The PDK used here is ASAP7 with modified .lib files: the timing, capacitance and power values were changed, while the .lef, .gds and wire RC files are unchanged. All results below are for the modified .lib, and differ from what the original PDK gives.

$ cat config.mk
export PLATFORM = asap7
export DESIGN_NAME = uart_tx_pkt_arbiter
export DESIGN_NICKNAME = d
export VERILOG_FILES = /design/src/rtl/uart_host_pkg.sv /design/src/rtl/rr_arbiter.sv /design/src/rtl/uart_tx_pkt_arbiter.sv
export SDC_FILE = /design/constraint.sdc
export NUM_CORES = 1
export LEC_CHECK = 0
export BUFFER_PORTS_ARGS = -buffer_cell BUFx4_ASAP7_75t_R
export CAP_MARGIN = 20
export CORE_MARGIN = 1
export CORE_UTILIZATION = 48
export CORNER = TC
export DETAILED_ROUTE_END_ITERATION = 10
export PLACE_DENSITY_LB_ADDON = 0.05
export SLEW_MARGIN = 30
export SYNTH_ARGS = -nofsm -noshare
export SYNTH_HDL_FRONTEND = slang
export SYNTH_SLANG_ARGS = --single-unit
export TC_NLDM_LIB_FILES = /design/modified/asap7sc7p5t_AO_RVT_TT_nldm_211120.lib /design/modified/asap7sc7p5t_INVBUF_RVT_TT_nldm_220122.lib /design/modified/asap7sc7p5t_OA_RVT_TT_nldm_211120.lib /design/modified/asap7sc7p5t_SIMPLE_RVT_TT_nldm_211120.lib /design/modified/asap7sc7p5t_SEQ_RVT_TT_nldm_220123.lib
$ cat constraint.sdc
# times in ps, capacitances in fF
create_clock -name clk -period 260 [get_ports clk]
set_input_delay 52 -clock clk [delete_from_list [all_inputs] [get_ports clk]]
set_output_delay 52 -clock clk [all_outputs]
set_load 10 [all_outputs]
$ cat src/rtl/uart_host_pkg.sv
// Definitions shared by the UART host-side blocks: arbiter FSM states,
// packet limits and the request byte used by the host-side request decoder.
package uart_host_pkg;

   typedef enum logic [1:0] {
      IDLE,
      SEND,
      WAIT_DONE,
      GAP
   } uart_arb_state_t;

   localparam int unsigned MAX_PKT_BYTES = 4;
   localparam logic [7:0]  UART_REQ_BYTE = 8'hC6;

   // Lengths above the packet capacity are sent as full packets.
   function automatic logic [2:0] clamp_len(input logic [2:0] len);
      return (len > 3'(MAX_PKT_BYTES)) ? 3'(MAX_PKT_BYTES) : len;
   endfunction

endpackage

$ cat src/rtl/rr_arbiter.sv
// Combinational round-robin selector: picks the first active request at or
// above ptr_i, wrapping past N-1 back to 0.
module rr_arbiter #(
   parameter int N = 2,
   localparam int IW = (N > 1) ? $clog2(N) : 1
) (
   input  logic [N-1:0]  req_i,
   input  logic [IW-1:0] ptr_i,
   output logic [N-1:0]  grant_o,
   output logic [IW-1:0] idx_o
);

   logic [IW:0] pos;
   logic        found;

   always_comb begin
      grant_o = '0;
      idx_o   = '0;
      found   = 1'b0;
      pos     = '0;
      for (int unsigned i = 0; i < N; i++) begin
         pos = {1'b0, ptr_i} + (IW+1)'(i);
         if (pos >= (IW+1)'(N)) pos = pos - (IW+1)'(N);
         if (!found && req_i[pos[IW-1:0]]) begin
            found                  = 1'b1;
            grant_o[pos[IW-1:0]]   = 1'b1;
            idx_o                  = pos[IW-1:0];
         end
      end
   end

endmodule

$ cat src/rtl/uart_tx_pkt_arbiter.sv
// Shares one byte-serial UART transmitter between NUM_REQ packet sources:
// round-robin grant per packet, LSB-first byte feed, ack, optional idle gap.
module uart_tx_pkt_arbiter
   import uart_host_pkg::*;
#(
   parameter int NUM_REQ    = 2,
   parameter int GAP_CYCLES = 0
) (
   input  logic                   clk,
   input  logic                   rst_n,
   input  logic [NUM_REQ-1:0]     req,
   input  logic [32*NUM_REQ-1:0]  pkt_data,
   input  logic [3*NUM_REQ-1:0]   pkt_len,
   output logic [NUM_REQ-1:0]     gnt,
   output logic [NUM_REQ-1:0]     ack,
   output logic                   tx_trmt,
   output logic [7:0]             tx_data,
   input  logic                   tx_done,
   output logic                   busy
);

   localparam int IW = (NUM_REQ > 1) ? $clog2(NUM_REQ) : 1;
   localparam int GW = (GAP_CYCLES > 1) ? $clog2(GAP_CYCLES) : 1;
   localparam logic [GW-1:0] GAP_LOAD = GW'((GAP_CYCLES > 0) ? GAP_CYCLES - 1 : 0);
   localparam logic [IW-1:0] LAST_IDX = IW'(NUM_REQ - 1);

   uart_arb_state_t      state_q, state_d;
   logic [NUM_REQ-1:0]   gnt_q, gnt_d;
   logic [NUM_REQ-1:0]   ack_q, ack_d;
   logic                 trmt_q, trmt_d;
   logic [7:0]           txd_q, txd_d;
   logic [31:0]          shift_q, shift_d;
   logic [2:0]           rem_q, rem_d;
   logic [GW-1:0]        gap_q, gap_d;
   logic [IW-1:0]        ptr_q, ptr_d;
   logic [IW-1:0]        win_q, win_d;

   logic [NUM_REQ-1:0]   arb_grant;
   logic [IW-1:0]        arb_idx;
   logic [31:0]          data_arr [NUM_REQ];
   logic [2:0]           len_arr  [NUM_REQ];
   logic [2:0]           sel_len;
   logic                 done_ok;

   for (genvar g = 0; g < NUM_REQ; g++) begin : g_unpack
      assign data_arr[g] = pkt_data[32*g +: 32];
      assign len_arr[g]  = pkt_len[3*g +: 3];
   end

   rr_arbiter #(.N(NUM_REQ)) u_rr (
      .req_i   (req),
      .ptr_i   (ptr_q),
      .grant_o (arb_grant),
      .idx_o   (arb_idx)
   );

   assign sel_len = clamp_len(len_arr[arb_idx]);
   // A tx_done coinciding with the start pulse belongs to no byte of ours.
   assign done_ok = tx_done & ~trmt_q;

   always_comb begin
      state_d = state_q;
      gnt_d   = gnt_q;
      ack_d   = '0;
      trmt_d  = 1'b0;
      txd_d   = txd_q;
      shift_d = shift_q;
      rem_d   = rem_q;
      gap_d   = gap_q;
      ptr_d   = ptr_q;
      win_d   = win_q;
      unique case (state_q)
         IDLE: begin
            if (|req) begin
               gnt_d   = arb_grant;
               win_d   = arb_idx;
               shift_d = data_arr[arb_idx];
               rem_d   = sel_len;
               state_d = WAIT_DONE;
               if (sel_len != 3'd0) begin
                  trmt_d = 1'b1;
                  txd_d  = data_arr[arb_idx][7:0];
               end
            end
         end
         SEND: begin
            shift_d = shift_q >> 8;
            txd_d   = shift_q[15:8];
            trmt_d  = 1'b1;
            state_d = WAIT_DONE;
         end
         WAIT_DONE: begin
            // rem_q == 0 only for zero-length packets: finish without sending.
            if (rem_q == 3'd0 || (done_ok && rem_q == 3'd1)) begin
               ack_d = gnt_q;
               gnt_d = '0;
               rem_d = '0;
               ptr_d = (win_q == LAST_IDX) ? '0 : win_q + IW'(1);
               if (GAP_CYCLES > 0) begin
                  state_d = GAP;
                  gap_d   = GAP_LOAD;
               end else begin
                  state_d = IDLE;
               end
            end else if (done_ok) begin
               rem_d   = rem_q - 3'd1;
               state_d = SEND;
            end
         end
         GAP: begin
            if (gap_q == '0) state_d = IDLE;
            else             gap_d   = gap_q - GW'(1);
         end
         default: state_d = IDLE;
      endcase
   end

   always_ff @(posedge clk) begin
      if (!rst_n) begin
         state_q <= IDLE;
         gnt_q   <= '0;
         ack_q   <= '0;
         trmt_q  <= 1'b0;
         txd_q   <= '0;
         shift_q <= '0;
         rem_q   <= '0;
         gap_q   <= '0;
         ptr_q   <= '0;
         win_q   <= '0;
      end else begin
         state_q <= state_d;
         gnt_q   <= gnt_d;
         ack_q   <= ack_d;
         trmt_q  <= trmt_d;
         txd_q   <= txd_d;
         shift_q <= shift_d;
         rem_q   <= rem_d;
         gap_q   <= gap_d;
         ptr_q   <= ptr_d;
         win_q   <= win_d;
      end
   end

   assign gnt     = gnt_q;
   assign ack     = ack_q;
   assign tx_trmt = trmt_q;
   assign tx_data = txd_q;
   assign busy    = (state_q != IDLE);

endmodule

$ cat asap7_excerpts/config.mk
# Excerpt of asap7/config.mk
# The design's config.mk overrides what is set with ?=.
export DONT_USE_CELLS          = *x1p*_ASAP7* *xp*_ASAP7*
export DONT_USE_CELLS          += SDF* ICG*
export MIN_ROUTING_LAYER       ?= M2
export MIN_CLK_ROUTING_LAYER   ?= M4
export MAX_ROUTING_LAYER       ?= M7
$ cat asap7_excerpts/tech.lef
# Excerpt of asap7/lef/asap7_tech_1x_201209.lef
LAYER M2
  TYPE ROUTING ;
  DIRECTION HORIZONTAL ;
  WIDTH 0.018 ;
  PITCH 0.045 0.036 ;
END M2
LAYER M3
  TYPE ROUTING ;
  DIRECTION VERTICAL ;
  PITCH 0.036 ;
  WIDTH 0.018 ;
END M3
LAYER M4
  TYPE ROUTING ;
  DIRECTION HORIZONTAL ;
  PITCH 0.048 ;
  WIDTH 0.024 ;
END M4
LAYER M5
  TYPE ROUTING ;
  DIRECTION VERTICAL ;
  PITCH 0.048 ;
  WIDTH 0.024 ;
END M5
LAYER M6
  TYPE ROUTING ;
  DIRECTION HORIZONTAL ;
  PITCH 0.064 ;
  WIDTH 0.032 ;
END M6
LAYER M7
  TYPE ROUTING ;
  DIRECTION VERTICAL ;
  PITCH 0.064 ;
  WIDTH 0.032 ;
  TYPE ROUTING ;
  DIRECTION VERTICAL ;
END M7
# Excerpt of asap7/lef/asap7sc7p5t_28_R_1x_220121a.lef
SITE asap7sc7p5t
  CLASS CORE ;
  SIZE 0.054 BY 0.270 ;
END asap7sc7p5t
$ cat asap7_excerpts/setRC.tcl
# Excerpt of asap7/setRC.tcl
# kohm/um and fF/um, for estimates until the routed wires are extracted.
set_layer_rc -layer M2 -resistance 4.62311E-02 -capacitance 1.84542E-01
set_layer_rc -layer M3 -resistance 3.63251E-02 -capacitance 1.53955E-01
set_layer_rc -layer M4 -resistance 2.03083E-02 -capacitance 1.89434E-01
set_layer_rc -layer M5 -resistance 1.93005E-02 -capacitance 1.71593E-01
set_layer_rc -layer M6 -resistance 1.18619E-02 -capacitance 1.76146E-01
set_layer_rc -layer M7 -resistance 1.25311E-02 -capacitance 1.47030E-01
set_wire_rc -signal -resistance 3.23151E-02 -capacitance 1.73323E-01
set_wire_rc -clock -resistance 5.13971E-02 -capacitance 1.44549E-01
$ cat asap7_excerpts/modified/cells.lib
/* modified .lib (not the original values) */
/* An excerpt, not the whole library; the values are the modified ones that the flow read. Cells:
   for some kinds of gate, the type with the most instances after synthesis of run 1. It also covers
   part of the worst setup path after layout of run 1. Some of that path's arcs have their delay
   table, with only the index points near the path's slews and loads. Of an arc's conditions, only
   those that set its delay on the path are kept. Further tables are examples, with their first few
   index points only. Units and nominal conditions, the same in each file, are given once.
   Everything else is left out. */
/* /design/modified/asap7sc7p5t_AO_RVT_TT_nldm_211120.lib (modified) */
library (asap7sc7p5t_AO_RVT_TT_nldm_211120) {
  delay_model : table_lookup;
  capacitive_load_unit (1,ff);
  leakage_power_unit : "1pW";
  time_unit : "1ps";
  voltage_unit : "1V";
  nom_voltage : 0.7;
  lu_table_template (delay_template_7x7_x1) {
    variable_1 : input_net_transition;
    variable_2 : total_output_net_capacitance;
  }
  power_lut_template (power_template_7x7_x1) {
    variable_1 : input_transition_time;
    variable_2 : total_output_net_capacitance;
  }
  cell (AO21x1_ASAP7_75t_R) {
    area : 0.08748;
    leakage_power () {
      value : 78.8665;
    }
    pin (Y) {
      direction : output;
      function : "(A1 * A2) + (B)";
      internal_power () {
        related_pin : "B";
        when : "(!A1 * !A2)";
        rise_power (power_template_7x7_x1) {
          index_1 ("5, 10, 20");
          index_2 ("0.72, 1.44");
          values ( \
            "0.0656968, 0.0683319", \
            "0.0629928, 0.065479", \
            "0.0603434, 0.0624388" \
          );
        }
      }
    }
    pin (A1) {
      direction : input;
      capacitance : 0.622748;
    }
    pin (A2) {
      direction : input;
      capacitance : 0.638422;
    }
    pin (B) {
      direction : input;
      capacitance : 0.639225;
    }
  }
  cell (AO22x1_ASAP7_75t_R) {
    area : 0.13122;
    pin (Y) {
      direction : output;
      function : "(A1 * A2) + (B1 * B2)";
      timing () {
        related_pin : "B1";
        timing_sense : positive_unate;
        timing_type : combinational;
        when : "(!A1 * A2 * B2)";
        cell_fall (delay_template_7x7_x1) {
          index_1 ("5, 10, 20");
          index_2 ("0.72, 1.44, 2.88");
          values ( \
            "33.705, 38.2089, 45.7896", \
            "35.5399, 40.0399, 47.6336", \
            "40.0544, 44.5584, 52.097" \
          );
        }
      }
    }
    pin (A1) {
      direction : input;
      capacitance : 0.41808;
    }
    pin (A2) {
      direction : input;
      capacitance : 0.457605;
    }
    pin (B1) {
      direction : input;
      capacitance : 0.444564;
    }
    pin (B2) {
      direction : input;
      capacitance : 0.474255;
    }
  }
}
/* /design/modified/asap7sc7p5t_INVBUF_RVT_TT_nldm_220122.lib (modified) */
library (asap7sc7p5t_INVBUF_RVT_TT_nldm_211120) {
  lu_table_template (delay_template_7x7_x1) {
    variable_1 : input_net_transition;
    variable_2 : total_output_net_capacitance;
  }
  cell (BUFx2_ASAP7_75t_R) {
    area : 0.0729;
    leakage_power () {
      value : 99.591;
    }
    pin (Y) {
      direction : output;
      function : "A";
    }
    pin (A) {
      direction : input;
      capacitance : 0.630449;
    }
  }
  cell (BUFx6f_ASAP7_75t_R) {
    area : 0.1458;
    pin (Y) {
      direction : output;
      function : "A";
      timing () {
        related_pin : "A";
        timing_sense : positive_unate;
        timing_type : combinational;
        cell_fall (delay_template_7x7_x1) {
          index_1 ("40, 80, 160");
          index_2 ("11.52, 23.04, 46.08");
          values ( \
            "45.5614, 54.7556, 72.1483", \
            "57.3576, 66.79, 84.2981", \
            "73.5718, 83.4314, 101.042" \
          );
        }
      }
    }
    pin (A) {
      direction : input;
      capacitance : 1.41939;
    }
  }
  cell (INVx1_ASAP7_75t_R) {
    area : 0.04374;
    leakage_power () {
      value : 52.6936;
    }
    pin (Y) {
      direction : output;
      function : "!A";
      timing () {
        related_pin : "A";
        timing_sense : negative_unate;
        timing_type : combinational;
        cell_rise (delay_template_7x7_x1) {
          index_1 ("5, 10, 20");
          index_2 ("0.72, 1.44, 2.88");
          values ( \
            "8.70301, 12.4, 19.6251", \
            "10.9612, 14.636, 21.8143", \
            "14.6074, 19.2384, 26.6674" \
          );
        }
      }
    }
    pin (A) {
      direction : input;
      capacitance : 0.768711;
    }
  }
}
/* /design/modified/asap7sc7p5t_OA_RVT_TT_nldm_211120.lib (modified) */
library (asap7sc7p5t_OA_RVT_TT_nldm_211120) {
  lu_table_template (delay_template_7x7_x1) {
    variable_1 : input_net_transition;
    variable_2 : total_output_net_capacitance;
  }
  cell (OA21x2_ASAP7_75t_R) {
    area : 0.10206;
    leakage_power () {
      value : 101.359;
    }
    pin (Y) {
      direction : output;
      function : "(A1 * B) + (A2 * B)";
      timing () {
        related_pin : "A1";
        timing_sense : positive_unate;
        timing_type : combinational;
        cell_rise (delay_template_7x7_x1) {
          index_1 ("5, 10, 20");
          index_2 ("1.44, 2.88");
          values ( \
            "17.8797, 21.0058", \
            "19.1689, 22.2929", \
            "21.9749, 25.0515" \
          );
        }
      }
    }
    pin (A1) {
      direction : input;
      capacitance : 0.454841;
    }
    pin (A2) {
      direction : input;
      capacitance : 0.479611;
    }
    pin (B) {
      direction : input;
      capacitance : 0.469576;
    }
  }
}
/* /design/modified/asap7sc7p5t_SIMPLE_RVT_TT_nldm_211120.lib (modified) */
library (asap7sc7p5t_SIMPLE_RVT_TT_nldm_211120) {
  lu_table_template (delay_template_7x7_x1) {
    variable_1 : input_net_transition;
    variable_2 : total_output_net_capacitance;
  }
  power_lut_template (power_template_7x7_x1) {
    variable_1 : input_transition_time;
    variable_2 : total_output_net_capacitance;
  }
  cell (AND2x2_ASAP7_75t_R) {
    area : 0.08748;
    pin (Y) {
      direction : output;
      function : "(A * B)";
      timing () {
        related_pin : "B";
        timing_sense : positive_unate;
        timing_type : combinational;
        cell_fall (delay_template_7x7_x1) {
          index_1 ("10, 20");
          index_2 ("1.44, 2.88");
          values ( \
            "18.0072, 20.7143", \
            "21.2041, 23.8936" \
          );
        }
      }
    }
    pin (A) {
      direction : input;
      capacitance : 0.531659;
    }
    pin (B) {
      direction : input;
      capacitance : 0.578954;
    }
  }
  cell (AND3x1_ASAP7_75t_R) {
    area : 0.08748;
    leakage_power () {
      value : 62.4712;
    }
    pin (Y) {
      direction : output;
      function : "(A * B * C)";
      internal_power () {
        related_pin : "C";
        rise_power (power_template_7x7_x1) {
          index_1 ("5, 10, 20");
          index_2 ("0.72, 1.44, 2.88");
          values ( \
            "0.0759583, 0.0792718, 0.0828331", \
            "0.0734605, 0.0766221, 0.0802048", \
            "0.0697781, 0.0726466, 0.0744262" \
          );
        }
      }
    }
    pin (A) {
      direction : input;
      capacitance : 0.648731;
    }
    pin (B) {
      direction : input;
      capacitance : 0.608317;
    }
    pin (C) {
      direction : input;
      capacitance : 0.607519;
    }
  }
  cell (NAND2x1_ASAP7_75t_R) {
    area : 0.08748;
    leakage_power () {
      value : 76.6378;
    }
    pin (Y) {
      direction : output;
      function : "(!A) + (!B)";
    }
    pin (A) {
      direction : input;
      capacitance : 0.851557;
    }
    pin (B) {
      direction : input;
      capacitance : 0.851685;
    }
  }
  cell (NAND2x2_ASAP7_75t_R) {
    area : 0.1458;
    pin (Y) {
      direction : output;
      function : "(!A) + (!B)";
      timing () {
        related_pin : "B";
        timing_sense : negative_unate;
        timing_type : combinational;
        cell_fall (delay_template_7x7_x1) {
          index_1 ("40, 80");
          index_2 ("2.88, 5.76, 11.52");
          values ( \
            "25.7701, 35.2404, 49.7208", \
            "32.5604, 45.4975, 65.4176" \
          );
        }
      }
    }
    pin (A) {
      direction : input;
      capacitance : 1.65296;
    }
    pin (B) {
      direction : input;
      capacitance : 1.75399;
    }
  }
  cell (NOR2x1_ASAP7_75t_R) {
    area : 0.08748;
    leakage_power () {
      value : 61.5471;
    }
    pin (Y) {
      direction : output;
      function : "(!A * !B)";
      timing () {
        related_pin : "A";
        timing_sense : negative_unate;
        timing_type : combinational;
        cell_rise (delay_template_7x7_x1) {
          index_1 ("5, 10, 20");
          index_2 ("0.72, 1.44");
          values ( \
            "10.3507, 13.4797", \
            "12.0276, 15.1813", \
            "14.69, 18.1993" \
          );
        }
      }
    }
    pin (A) {
      direction : input;
      capacitance : 1.1816;
    }
    pin (B) {
      direction : input;
      capacitance : 1.20027;
    }
  }
  cell (OR2x2_ASAP7_75t_R) {
    area : 0.08748;
    leakage_power () {
      value : 91.6135;
    }
    pin (Y) {
      direction : output;
      function : "(A) + (B)";
      timing () {
        related_pin : "A";
        timing_sense : positive_unate;
        timing_type : combinational;
        cell_rise (delay_template_7x7_x1) {
          index_1 ("5, 10, 20");
          index_2 ("1.44, 2.88");
          values ( \
            "20.3722, 24.0869", \
            "22.3147, 26.047", \
            "26.0224, 29.7065" \
          );
        }
      }
    }
    pin (A) {
      direction : input;
      capacitance : 0.532053;
    }
    pin (B) {
      direction : input;
      capacitance : 0.546802;
    }
  }
}
/* /design/modified/asap7sc7p5t_SEQ_RVT_TT_nldm_220123.lib (modified) */
library (asap7sc7p5t_SEQ_RVT_TT_nldm_220123) {
  lu_table_template (delay_template_7x7) {
    variable_1 : input_net_transition;
    variable_2 : total_output_net_capacitance;
  }
  power_lut_template (passive_power_template_7x1) {
    variable_1 : input_transition_time;
  }
  cell (DFFHQNx1_ASAP7_75t_R) {
    area : 0.2916;
    leakage_power () {
      value : 215.953;
    }
    pin (QN) {
      direction : output;
      function : "IQN";
      timing () {
        related_pin : "CLK";
        timing_sense : non_unate;
        timing_type : rising_edge;
        cell_fall (delay_template_7x7) {
          index_1 ("40, 80");
          index_2 ("2.88, 5.76, 11.52");
          values ( \
            "66.7988, 78.7334, 98.5565", \
            "74.2303, 86.1722, 105.987" \
          );
        }
      }
    }
    pin (CLK) {
      direction : input;
      capacitance : 0.59342;
      internal_power () {
        when : "(!D * !QN)";
        fall_power (passive_power_template_7x1) {
          index_1 ("5, 10");
          values ( \
            "0.350041, 0.347947" \
          );
        }
      }
    }
    pin (D) {
      direction : input;
      capacitance : 0.698528;
    }
    ff (IQN,IQNN) {
      clocked_on : "CLK";
      next_state : "!D";
    }
  }
}
The following results are with the modified .lib, not the original.
Word level (Yosys, flattened, before mapping)
Cells that the tools add are included.
{"block": "op_classes", "addsub": 6, "magnitude_cmp": 8, "n_eq_ne": 9, "muxes": 44, "bitwise": 4, "n_reduce_logical": 21}
{"op": "32-bit 2-to-1 mux", "count": 4}
{"op": "32-bit one-hot mux with 2 select lines", "count": 1}
{"op": "3-bit 2-to-1 mux", "count": 7}
{"op": "2-bit 2-to-1 mux", "count": 8}
{"op": "8-bit 2-to-1 mux", "count": 2}
{"op": "8-bit one-hot mux with 2 select lines", "count": 1}
{"op": "1-bit 2-to-1 mux", "count": 15}
{"op": "3-bit AND reduction", "count": 5}
{"op": "2-bit != test (second input constant)", "count": 4}
{"op": "2-bit one-hot mux with 4 select lines", "count": 1}
{"op": "3-bit one-hot mux with 2 select lines", "count": 1}
{"op": "2-bit AND reduction", "count": 3}
{"op": "2-bit nonzero test", "count": 3}
{"op": "2-bit == test (second input constant)", "count": 2}
{"op": "2-bit >= comparator (second input constant)", "count": 2}
{"op": "1-bit logical AND", "count": 4}
{"op": "1-bit by 2-bit less-than comparator with 1-bit output (second input constant)", "count": 2}
{"op": "2-bit one-hot mux with 2 select lines", "count": 1}
{"op": "3-bit by 1-bit == test with 1-bit output (second input constant)", "count": 1}
{"op": "3-bit greater-than comparator (second input constant)", "count": 1}
{"op": "3-bit logical NOT", "count": 1}
{"op": "3-bit != test (second input constant)", "count": 1}
{"op": "3-bit nonzero test", "count": 1}
{"op": "1-bit subtractor (second input constant)", "count": 3}
{"op": "16 further kinds", "count": 18}
{"block": "totals", "regBits": 53, "inputBits": 75}

Depth between registers and ports, before layout
Gate-level depths: netlist of run 1.
{"block": "depth", "word_depth": 18, "ltp_mapped": 7, "ltp_nobuf": 5}

By module
A second synthesis of run 1 with hierarchy kept.
{"block": "hier_totals", "hier_cells": 332, "area_unflattened_um2": 38.622}
{"mod": "uart_tx_pkt_arbiter", "instances": 1, "cells_per_inst": 328, "area_each_um2": 38.272, "seq_area_each_um2": 12.830}
{"mod": "rr_arbiter", "instances": 1, "cells_per_inst": 4, "area_each_um2": 0.350, "seq_area_each_um2": 0.000}

Least setup slack after synthesis of run 1
No wires, ideal clock.
{"block": "synth_path", "kind": "reg-to-reg", "startpoint": "register ptr_q", "endpoint": "register txd_q[5] (netlist: tx_data[5])", "setup_ps": 16.0, "arrival_ps": 277.1, "required_ps": 244.0, "path_slack_ps": -33.1, "stages_incl_launch_ff": 7, "n_path_buf": 1, "cell_sequence": "DFFHQNx1 > NAND2x2 > AO21x1 > AO31x2 > BUFx3 > OA211x2 > OA21x2"}
{"block": "synth_via", "elab_chain_len": 17}
{"item": "start, declared", "line_no": "uart_tx_pkt_arbiter.sv:35", "rtl": "logic [IW-1:0] ptr_q, ptr_d;"}
{"item": "start signal, assigned", "line_no": "uart_tx_pkt_arbiter.sv:139", "rtl": "ptr_q <= ptr_d;"}
{"item": "1-bit by 2-bit >= comparator with 1-bit output or 1-bit subtractor (tied branches)", "line_no": "rr_arbiter.sv:23", "rtl": "if (pos >= (IW+1)'(N)) pos = pos - (IW+1)'(N);"}
{"item": "1-bit 2-to-1 mux", "line_no": "rr_arbiter.sv:23"}
{"item": "1-bit 2-to-1 mux (implied by the code) (2 in a row)", "line_no": "rr_arbiter.sv:24", "rtl": "if (!found && req_i[pos[IW-1:0]]) begin"}
{"item": "1-bit 2-to-1 mux", "line_no": "rr_arbiter.sv:24"}
{"item": "1-bit logical NOT", "line_no": "rr_arbiter.sv:24"}
{"item": "1-bit logical AND", "line_no": "rr_arbiter.sv:24"}
{"item": "1-bit 2-to-1 mux (*)", "line_no": "rr_arbiter.sv:24"}
{"item": "1-bit NOT with 2-bit output (implied by the code) (*)", "line_no": "uart_tx_pkt_arbiter.sv:57, uart_tx_pkt_arbiter.sv:82"}
{"item": "3-bit 2-to-1 mux (implied by the code) (3 in a row)", "line_no": "uart_tx_pkt_arbiter.sv:57", "rtl": "assign sel_len = clamp_len(len_arr[arb_idx]);"}
{"item": "3-bit greater-than comparator", "line_no": "uart_host_pkg.sv:17", "rtl": "return (len > 3'(MAX_PKT_BYTES)) ? 3'(MAX_PKT_BYTES) : len;"}
{"item": "3-bit 2-to-1 mux", "line_no": "uart_host_pkg.sv:17"}
{"item": "3-bit nonzero test", "line_no": "uart_tx_pkt_arbiter.sv:80", "rtl": "if (sel_len != 3'd0) begin"}
{"item": "2-bit != test (no line)"}
{"item": "3-bit AND reduction (no line)"}
{"item": "end signal, assigned", "line_no": "uart_tx_pkt_arbiter.sv:135", "rtl": "txd_q <= txd_d;"}
{"item": "end, declared", "line_no": "uart_tx_pkt_arbiter.sv:31", "rtl": "logic [7:0] txd_q, txd_d;"}
Mark *: on every way between the ends. The rest lies on a longest branch, timed or not. The select of a mux whose other input is x is not followed.
A chain may end at the register's enable or synchronous reset.

Final worst setup path of run 1
{"block": "layout_path", "startpoint": "register ptr_q", "endpoint": "register shift_q[30]"}
{"block": "layout_via", "elab_chain_len": 14}
{"item": "1-bit by 2-bit >= comparator with 1-bit output or 1-bit subtractor (tied branches)", "line_no": "rr_arbiter.sv:23"}
{"item": "1-bit 2-to-1 mux", "line_no": "rr_arbiter.sv:23"}
{"item": "1-bit 2-to-1 mux (implied by the code) (2 in a row)", "line_no": "rr_arbiter.sv:24"}
{"item": "1-bit 2-to-1 mux", "line_no": "rr_arbiter.sv:24"}
{"item": "1-bit logical NOT", "line_no": "rr_arbiter.sv:24"}
{"item": "1-bit logical AND", "line_no": "rr_arbiter.sv:24"}
{"item": "1-bit 2-to-1 mux (*)", "line_no": "rr_arbiter.sv:24"}
{"item": "1-bit NOT with 2-bit output (implied by the code) (*)", "line_no": "uart_tx_pkt_arbiter.sv:77", "rtl": "shift_d = data_arr[arb_idx];"}
{"item": "32-bit 2-to-1 mux (*) (3 in a row)"}
{"item": "32-bit 2-to-1 mux (*)", "line_no": "uart_tx_pkt_arbiter.sv:74", "rtl": "if (|req) begin"}
{"item": "32-bit one-hot mux with 2 select lines (*)", "line_no": "uart_tx_pkt_arbiter.sv:72", "rtl": "unique case (state_q)"}
{"item": "end signal, assigned", "line_no": "uart_tx_pkt_arbiter.sv:136", "rtl": "shift_q <= shift_d;"}
{"item": "end, declared", "line_no": "uart_tx_pkt_arbiter.sv:32", "rtl": "logic [31:0] shift_q, shift_d;"}
Marks and branches as above.

The excerpt's cells in the synthesized netlist of run 1
{"cell_type": "DFFHQNx1", "count": 44, "area_um2": 12.830}
{"cell_type": "AND3x1", "count": 38, "area_um2": 3.324}
{"cell_type": "AO21x1", "count": 38, "area_um2": 3.324}
{"cell_type": "AND2x2", "count": 32, "area_um2": 2.799}
{"cell_type": "OA21x2", "count": 31, "area_um2": 3.164}
{"cell_type": "INVx1", "count": 28, "area_um2": 1.225}
{"cell_type": "BUFx2", "count": 19, "area_um2": 1.385}
{"cell_type": "NAND2x1", "count": 14, "area_um2": 1.225}
{"cell_type": "NOR2x1", "count": 13, "area_um2": 1.137}
{"cell_type": "AO22x1", "count": 8, "area_um2": 1.050}
{"cell_type": "NAND2x2", "count": 2, "area_um2": 0.292}
{"cell_type": "OR2x2", "count": 2, "area_um2": 0.175}
{"cell_type": "other types (12)", "count": 49, "area_um2": 6.051}
{"cell_type": "total", "count": 318, "area_um2": 37.981}

Worst setup path after layout of run 1, arc by arc
Extracted parasitics: loads include the wires, and delays are computed at the effective capacitance, not at the whole load.
{"block": "layout_path_start", "kind": "reg-to-reg", "launch_clk_at_ps": 82.0}
{"cell_type": "DFFHQNx1", "pins": "CLK to QN", "edges": "rise to fall", "input_wire_delay_ps": 0.0, "input_transition_ps": 61.1, "fanout": 3, "output_load_fF": 3.20, "arc_delay_ps": 72.0, "out_arrival_ps": 153.9}
{"cell_type": "NAND2x2", "pins": "A to Y", "edges": "fall to rise", "input_wire_delay_ps": 0.3, "input_transition_ps": 36.2, "fanout": 6, "output_load_fF": 6.23, "arc_delay_ps": 47.6, "out_arrival_ps": 201.8}
{"cell_type": "NAND2x2", "pins": "B to Y", "edges": "rise to fall", "input_wire_delay_ps": 0.4, "input_transition_ps": 57.9, "fanout": 4, "output_load_fF": 4.83, "arc_delay_ps": 36.1, "out_arrival_ps": 238.3}
{"cell_type": "BUFx6f", "pins": "A to Y", "edges": "fall to fall", "input_wire_delay_ps": 0.4, "input_transition_ps": 45.8, "fanout": 18, "output_load_fF": 13.28, "arc_delay_ps": 46.8, "out_arrival_ps": 285.5}
{"cell_type": "AO21x1", "pins": "A2 to Y", "edges": "fall to fall", "input_wire_delay_ps": 1.9, "input_transition_ps": 31.4, "fanout": 1, "output_load_fF": 0.80, "arc_delay_ps": 36.0, "out_arrival_ps": 323.4}
{"cell_type": "AO22x1", "pins": "B1 to Y", "edges": "fall to fall", "input_wire_delay_ps": 0.1, "input_transition_ps": 14.5, "fanout": 1, "output_load_fF": 0.72, "arc_delay_ps": 37.6, "out_arrival_ps": 361.1}
{"cell_type": "AND2x2", "pins": "B to Y", "edges": "fall to fall", "input_wire_delay_ps": 0.0, "input_transition_ps": 15.9, "fanout": 1, "output_load_fF": 0.74, "arc_delay_ps": 18.6, "out_arrival_ps": 379.7}
{"block": "layout_capture", "arrival_ps": 379.7, "required_ps": 344.7, "path_slack_ps": -35.1}

The following results are with the modified .lib, not the original.
==> results of run 1 <==
-- registers in the layout (all words and copies together), names as in the netlist --
name and flops:
gnt 2, ptr_q 1, tx_data 8, win_q 1, state_q 2, shift_q 24, rem_q 3, tx_trmt 1
ack 2
-- per-layer routing --
layer	global-route usage [%]	wire length, um
M2	18.3	332
M3	15.6	384
M4	3.21	59
M5	4.86	64
M6	0	0
M7	0	0
-- kinds of logic after synthesis --
logic type             after synthesis  synth area share [%]
AOI/OAI and AO/OA                  112                  32.1
buffers and inverters               54                  8.48
DFF                                 44                  33.8
and+or+nand+nor                    108                  25.6
-- repair_timing --
action / 4_1_cts / 5_1_grt
resized for setup: 26 / 29
pin swaps: 2 / 7
setup endpoints to repair: 47 / 52
setup buffers: 13 / 6
cloned: 0 / 1
-- layout make-up --
type / instances / area share (%)
Inverter: 28 / 2.73
Multi-Input combinational cell: 221 / 42.8
Timing Repair Buffer: 123 / 25.2
Sequential cell: 44 / 24.5
Tap cell: 64 / 3.56
Clock buffer: 8 / 1.20
-- worst register-to-register path, stage by stage, from the launching register on --
cell and delay, ps:
DFFHQNx1 72, NAND2x2 48, NAND2x2 37, BUFx6f 47, AO21x1 38, AO22x1 38, AND2x2 19
-- synthesized netlist by cell type --
library cell,number,area share [%]
OR2x2,2,0.46
OA211x2,13,4.0
OAI22x1,16,6.1
NAND2x2,2,0.77
INVx1,28,3.2
NAND2x1,14,3.2
NOR3x1,1,0.42
AOI21x1,1,0.31
NOR2x1,13,3.0
AND2x2,32,7.4
AND3x1,38,8.8
OA21x2,31,8.3
BUFx2,19,3.6
AND5x1,1,0.31
OR5x1,1,0.31
AO21x1,38,8.8
BUFx3,7,1.6
AO31x2,1,0.61
DFFHQNx1,44,34
AO22x1,8,2.8
OAI21x1,1,0.31
AND4x1,2,0.54
OR3x1,2,0.46
AO32x1,3,0.92
-- worst paths after layout --
kind                                  from                       end  slack [ps]  cells past startpoint
setup / recovery        ptr_q$_SDFFE_PN0P_  shift_q[30]$_SDFFE_PN0P_         -35                      6
hold / removal                     tx_done   state_q[0]$_SDFFE_PN0P_          17                      3
setup reg to reg        ptr_q$_SDFFE_PN0P_  shift_q[30]$_SDFFE_PN0P_         -35                      6
hold reg to reg   shift_q[22]$_SDFFE_PN0P_  shift_q[14]$_SDFFE_PN0P_          63                      2
-- metrics by stage --
| step | TNS (ps) | hold WS (ps) | util (%) | instance area (sq um) |
|---|---|---|---|---|
| 6_report | -812 | 16.8 | 68.5 | 52.4 |
| 2_1_floorplan | -598 | 65.4 | - | 38.2 |
| 3_5_place_dp | -1238 | 65.5 | 63.6 | 48.7 |
| 5_1_grt | -1145 | 10.9 | 68.5 | 52.4 |
| 4_1_cts | -902 | 14.2 | 66.8 | 51.1 |
| 3_3_place_gp | -1188 | 64.7 | 63.6 | 48.7 |
-- report_power, final --
group          switching [uW]  leakage (uW)  internal, uW
clock                    71.5      0.000448          30.9
sequential               17.4       0.00933           138
combinational             102        0.0284           105
==> results.sh, run 1 <==
export IMPL_pre_cts_slack_ps=-46.3
export IMPL_antenna_left=0
export IMPL_vdd_drop_max_mv=3.07
export IMPL_crit_top_cell="NAND2x2"
export IMPL_dr_pass1_iters=2
export IMPL_endpoint_kind="register"
export IMPL_max_freq_mhz=3390
export IMPL_wl_per_cell_um=1.72
export IMPL_overflow=0
export IMPL_io_pins=89
export IMPL_ys_seq_elements=44
export IMPL_hold_buffers=0
export IMPL_maxCapViolCount=0
export IMPL_tightest_slew_ps=116
export IMPL_start_kind="register"
export IMPL_cts_tree="built"
export IMPL_dieWidth_um=10.9
export IMPL_area_growth_pct=38.0
export IMPL_crit_chain="NAND2x2 > NAND2x2 > BUFx6f > AO21x1 > AO22x1 > AND2x2"
export IMPL_slowest_stage="DFFHQNx1"
export IMPL_coreArea_sq_um=76.5
export IMPL_synthCells=318
export IMPL_wirelength_um=840
export IMPL_fp_dieH_um=10.9
export IMPL_holdCritPathClass="input pin to register"
export IMPL_ys_warn_count=1
export IMPL_grt_max_degree=46
export IMPL_clkSinkCount=44
export IMPL_dieArea_sq_um=119
export IMPL_rows=32
export IMPL_grt_pass1_vias=3075
export IMPL_powerDensity_nw_per_um2=8870
export IMPL_diodes=0
export IMPL_violations="setup timing"
export IMPL_yosysSeqAreaShare_pct=33.8
export IMPL_grt_usage_pct=8.53
export IMPL_finalSetupViolCount=35
export IMPL_remaining_drc_errors=0
export IMPL_place_hpwl_um=636
export IMPL_syn_area_sq_um=38.0
export IMPL_skew_ps=8.82
export IMPL_final_setup_worst_slack_ps=-35.1
export IMPL_start_util_pct=49.6
export IMPL_htree_levels=2
export IMPL_regArea_sq_um=12.8
export IMPL_vias=3137
export IMPL_clock_tree_buffer_depth=2
export IMPL_layout_cells_non_filler=488
export IMPL_io_buffers=88
export IMPL_layout_drive_gt1_share_pct=54.7
export IMPL_grt_setup_unrepaired="yes"
export IMPL_outcome="complete, but fails checks"
export IMPL_gp_congestion=0.559
export IMPL_final_cell_mix="BUFx4, DFFHQNx1, AND3x1, AO21x1"
export IMPL_hold_violations=0
export IMPL_cpPeakStageDelay_ps=72
export IMPL_viasPerCell=6.43
export IMPL_finalCritPeriodShare_pct=113
export IMPL_final_min_clock_period_ps=295
export IMPL_critPathRequiredTime_ps=345
export IMPL_fin_nets=498
export IMPL_path_clk_slew_ps=61
export IMPL_placed_cells=461
export IMPL_cts_root_buf="BUFx2"
export IMPL_fillers=454
export IMPL_p_leak_uw=0.0382
export IMPL_cp_top_family="simple AND/OR/NAND/NOR gates"
export IMPL_clock_latency_ps=83
export IMPL_syn_avg_cell_area_sq_um=0.119
export IMPL_grt_pass1_wl_um=1340
export IMPL_crit_type="register to register"
export IMPL_critPathArrivalTime_ps=380
export IMPL_p_total_uw=465
export IMPL_cts_buffers_inserted=5
export IMPL_multi_input_area_sq_um=22.5
export IMPL_ys_types=24
export IMPL_layout_commonest_cell="BUFx4"
export IMPL_drv_slew=0
export IMPL_synth_nets=393
export IMPL_cp_max_fo=18
export IMPL_maxSlewHeadroom_pct=63.8
export IMPL_worst_path_buf_inv=1
export IMPL_drt_iter0_markers=95
No activity file was read; power rests on OpenSTA's default activity.
==> inputs of run 2 (changes only) <==
--- a/config.mk
+++ b/config.mk
@@ -7,8 +7,10 @@
 export LEC_CHECK = 0
 export BUFFER_PORTS_ARGS = -buffer_cell BUFx4_ASAP7_75t_R
 export CAP_MARGIN = 20
+export CELL_PAD_IN_SITES_DETAIL_PLACEMENT = 0
+export CELL_PAD_IN_SITES_GLOBAL_PLACEMENT = 2
 export CORE_MARGIN = 1
-export CORE_UTILIZATION = 48
+export CORE_UTILIZATION = 29
 export CORNER = TC
 export DETAILED_ROUTE_END_ITERATION = 10
 export PLACE_DENSITY_LB_ADDON = 0.05
The following results are with the modified .lib, not the original.
==> run 2 against run 1 <==
The flow still finishes with violations (setup timing). First-iteration DRC count shrank 51%. Power grew 5.3%. Hold slack lost 0.15 ps.
==> results.sh, run 2 (synthesis results as in run 1) <==
export IMPL_tightest_slew_ps=113
export IMPL_drt_iter0_markers=47
export IMPL_remaining_drc_errors=0
export IMPL_start_kind="register"
export IMPL_critPathRequiredTime_ps=208
export IMPL_dpl_cell_area_sq_um=49.8
export IMPL_holdCritPathClass="input pin to register"
export IMPL_wl_per_cell_um=1.89
export IMPL_reg2reg_to="shift_q[31]$_SDFFE_PN0P_"
export IMPL_hold_buffers=0
export IMPL_start_util_pct=29.4
export IMPL_cts_buffers_inserted=5
export IMPL_layout_commonest_cell="BUFx4"
export IMPL_grt_pass1_vias=3129
export IMPL_rows=42
export IMPL_largest_reg_flops=24
export IMPL_final_setup_worst_slack_ps=-41.6
export IMPL_critPathArrivalTime_ps=250
export IMPL_endpoint_kind="output pin"
export IMPL_grt_setup_unrepaired="yes"
export IMPL_rr_worst_depth=6
export IMPL_area_growth_pct=40.4
export IMPL_final_min_clock_period_ps=302
export IMPL_antenna_left=0
export IMPL_vias=3147
export IMPL_coreArea_sq_um=129
export IMPL_clock_tree_buffer_depth=2
export IMPL_hold_violations=0
export IMPL_cts_root_buf="BUFx4"
export IMPL_maxSlewHeadroom_pct=64.7
export IMPL_p_total_uw=489
export IMPL_grt_pass1_wl_um=1530
export IMPL_worstHoldStart="tx_done"
export IMPL_finalSetupTns_ps=-879
export IMPL_clock_latency_ps=86
export IMPL_diodes=0
export IMPL_use_m2_pct=15.5
export IMPL_use_m4_pct=2.06
export IMPL_grtUsagem3_pct=12.8
export IMPL_outcome="complete, but fails checks"
export IMPL_skew_ps=6.01
export IMPL_max_freq_mhz=3320
export IMPL_rrSetupSlack_ps=-35
export IMPL_path_clk_slew_ps=44
export IMPL_dieArea_sq_um=181
export IMPL_regMostFlops="shift_q"
export IMPL_p_leak_uw=0.0384
export IMPL_wirelength_um=965
export IMPL_grt_busiest_layer="M2"
export IMPL_hold_end="state_q[0]$_SDFFE_PN0P_"
export IMPL_finalCritPeriodShare_pct=116
export IMPL_crit_type="register to output pin"
export IMPL_violations="setup timing"
export IMPL_clkSinkCount=44
export IMPL_cts_tree="built"
export IMPL_grt_usage_pct=6.71
export IMPL_htree_levels=2
export IMPL_design_area_sq_um=53.3
export IMPL_io_buffers=88
export IMPL_crit_reg2reg_launch="ptr_q$_SDFFE_PN0P_"
export IMPL_overflow=0
export IMPL_finalSetupViolCount=39
export IMPL_powerDensity_nw_per_um2=9180
export IMPL_place_hpwl_um=720
export IMPL_dr_pass1_iters=3
export IMPL_final_cell_mix="BUFx4, DFFHQNx1, AND3x1, AO21x1"
export IMPL_holdPathStages=3
export IMPL_drv_slew=0
export IMPL_fp_dieH_um=13.4
export IMPL_layout_drive_gt1_share_pct=54.0
export IMPL_viasPerCell=6.17
export IMPL_dieWidth_um=13.4
export IMPL_io_pins=89
export IMPL_maxCapViolCount=0
export IMPL_vdd_drop_max_mv=2.86
export IMPL_whs_ps=16.7
export IMPL_cp_max_fo=4
export IMPL_fin_nets=500
export IMPL_gp_congestion=0.516
export IMPL_grt_max_degree=30
==> run 2: final cells by class <==
type	count	area, sq um
clock inverters	3	0.277
fillers	693	75.9
repair buffers	125	13.5
multi-input cells	221	22.4
clock buffers	5	0.510
inverters	28	1.39
flip-flops and latches	44	12.8
well taps	84	2.45
==> run 2: metal layers <==
layer	wire, um	vias up	share of wire (%)
M2	422	1632	44
M3	435	142	45
M1	-	1323	-
M7	0	-	0
M4	58	50	6.0
M5	48	0	5.0
M6	0	0	0
==> run 2: timing repair <==
action,in CTS,in global routing
resized for setup,33,18
setup buffers,13,2
cloned,2,0
setup endpoints to repair,48,53
pin swaps,10,21
==> run 2: worst max path at each step <==
stage | from | to | slack (ps) | cells after the start
CTS | state_q[0]$_SDFFE_PN0P_ | busy | -43 | 3
detailed placement | req[0] | tx_data[3]$_SDFFE_PN0P_ | -48 | 6
finish | state_q[0]$_SDFFE_PN0P_ | busy | -42 | 3
floorplan | ptr_q$_SDFFE_PN0P_ | tx_data[5]$_SDFFE_PN0P_ | -25 | 6
global placement | req[0] | tx_data[4]$_SDFFE_PN0P_ | -46 | 6
global route | state_q[0]$_SDFFE_PN0P_ | busy | -50 | 3
==> run 2: metrics by stage <==
step                      setup slack [ps]  std cells  util [%]
final                                -41.6        510      41.3
after global routing                 -50.5        510      41.3
after CTS                            -43.4        508      40.8
after detailed placement             -48.5        485      38.5
after global placement               -46.1        485      38.5
after floorplan                      -24.8        318         -
==> run 2: critical path: stages (launching register included) <==
cell and delay [ps]:
DFFHQNx1 61, BUFx3 37, NAND2x2 27, BUFx6f 38
==> run 2: power by group <==
| group | internal [uW] | switching [uW] | total [uW] |
|---|---|---|---|
| combinational | 106 | 104 | 210 |
| sequential | 137 | 16.5 | 154 |
| clock | 36.4 | 88.6 | 125 |
| total | 280 | 209 | 489 |
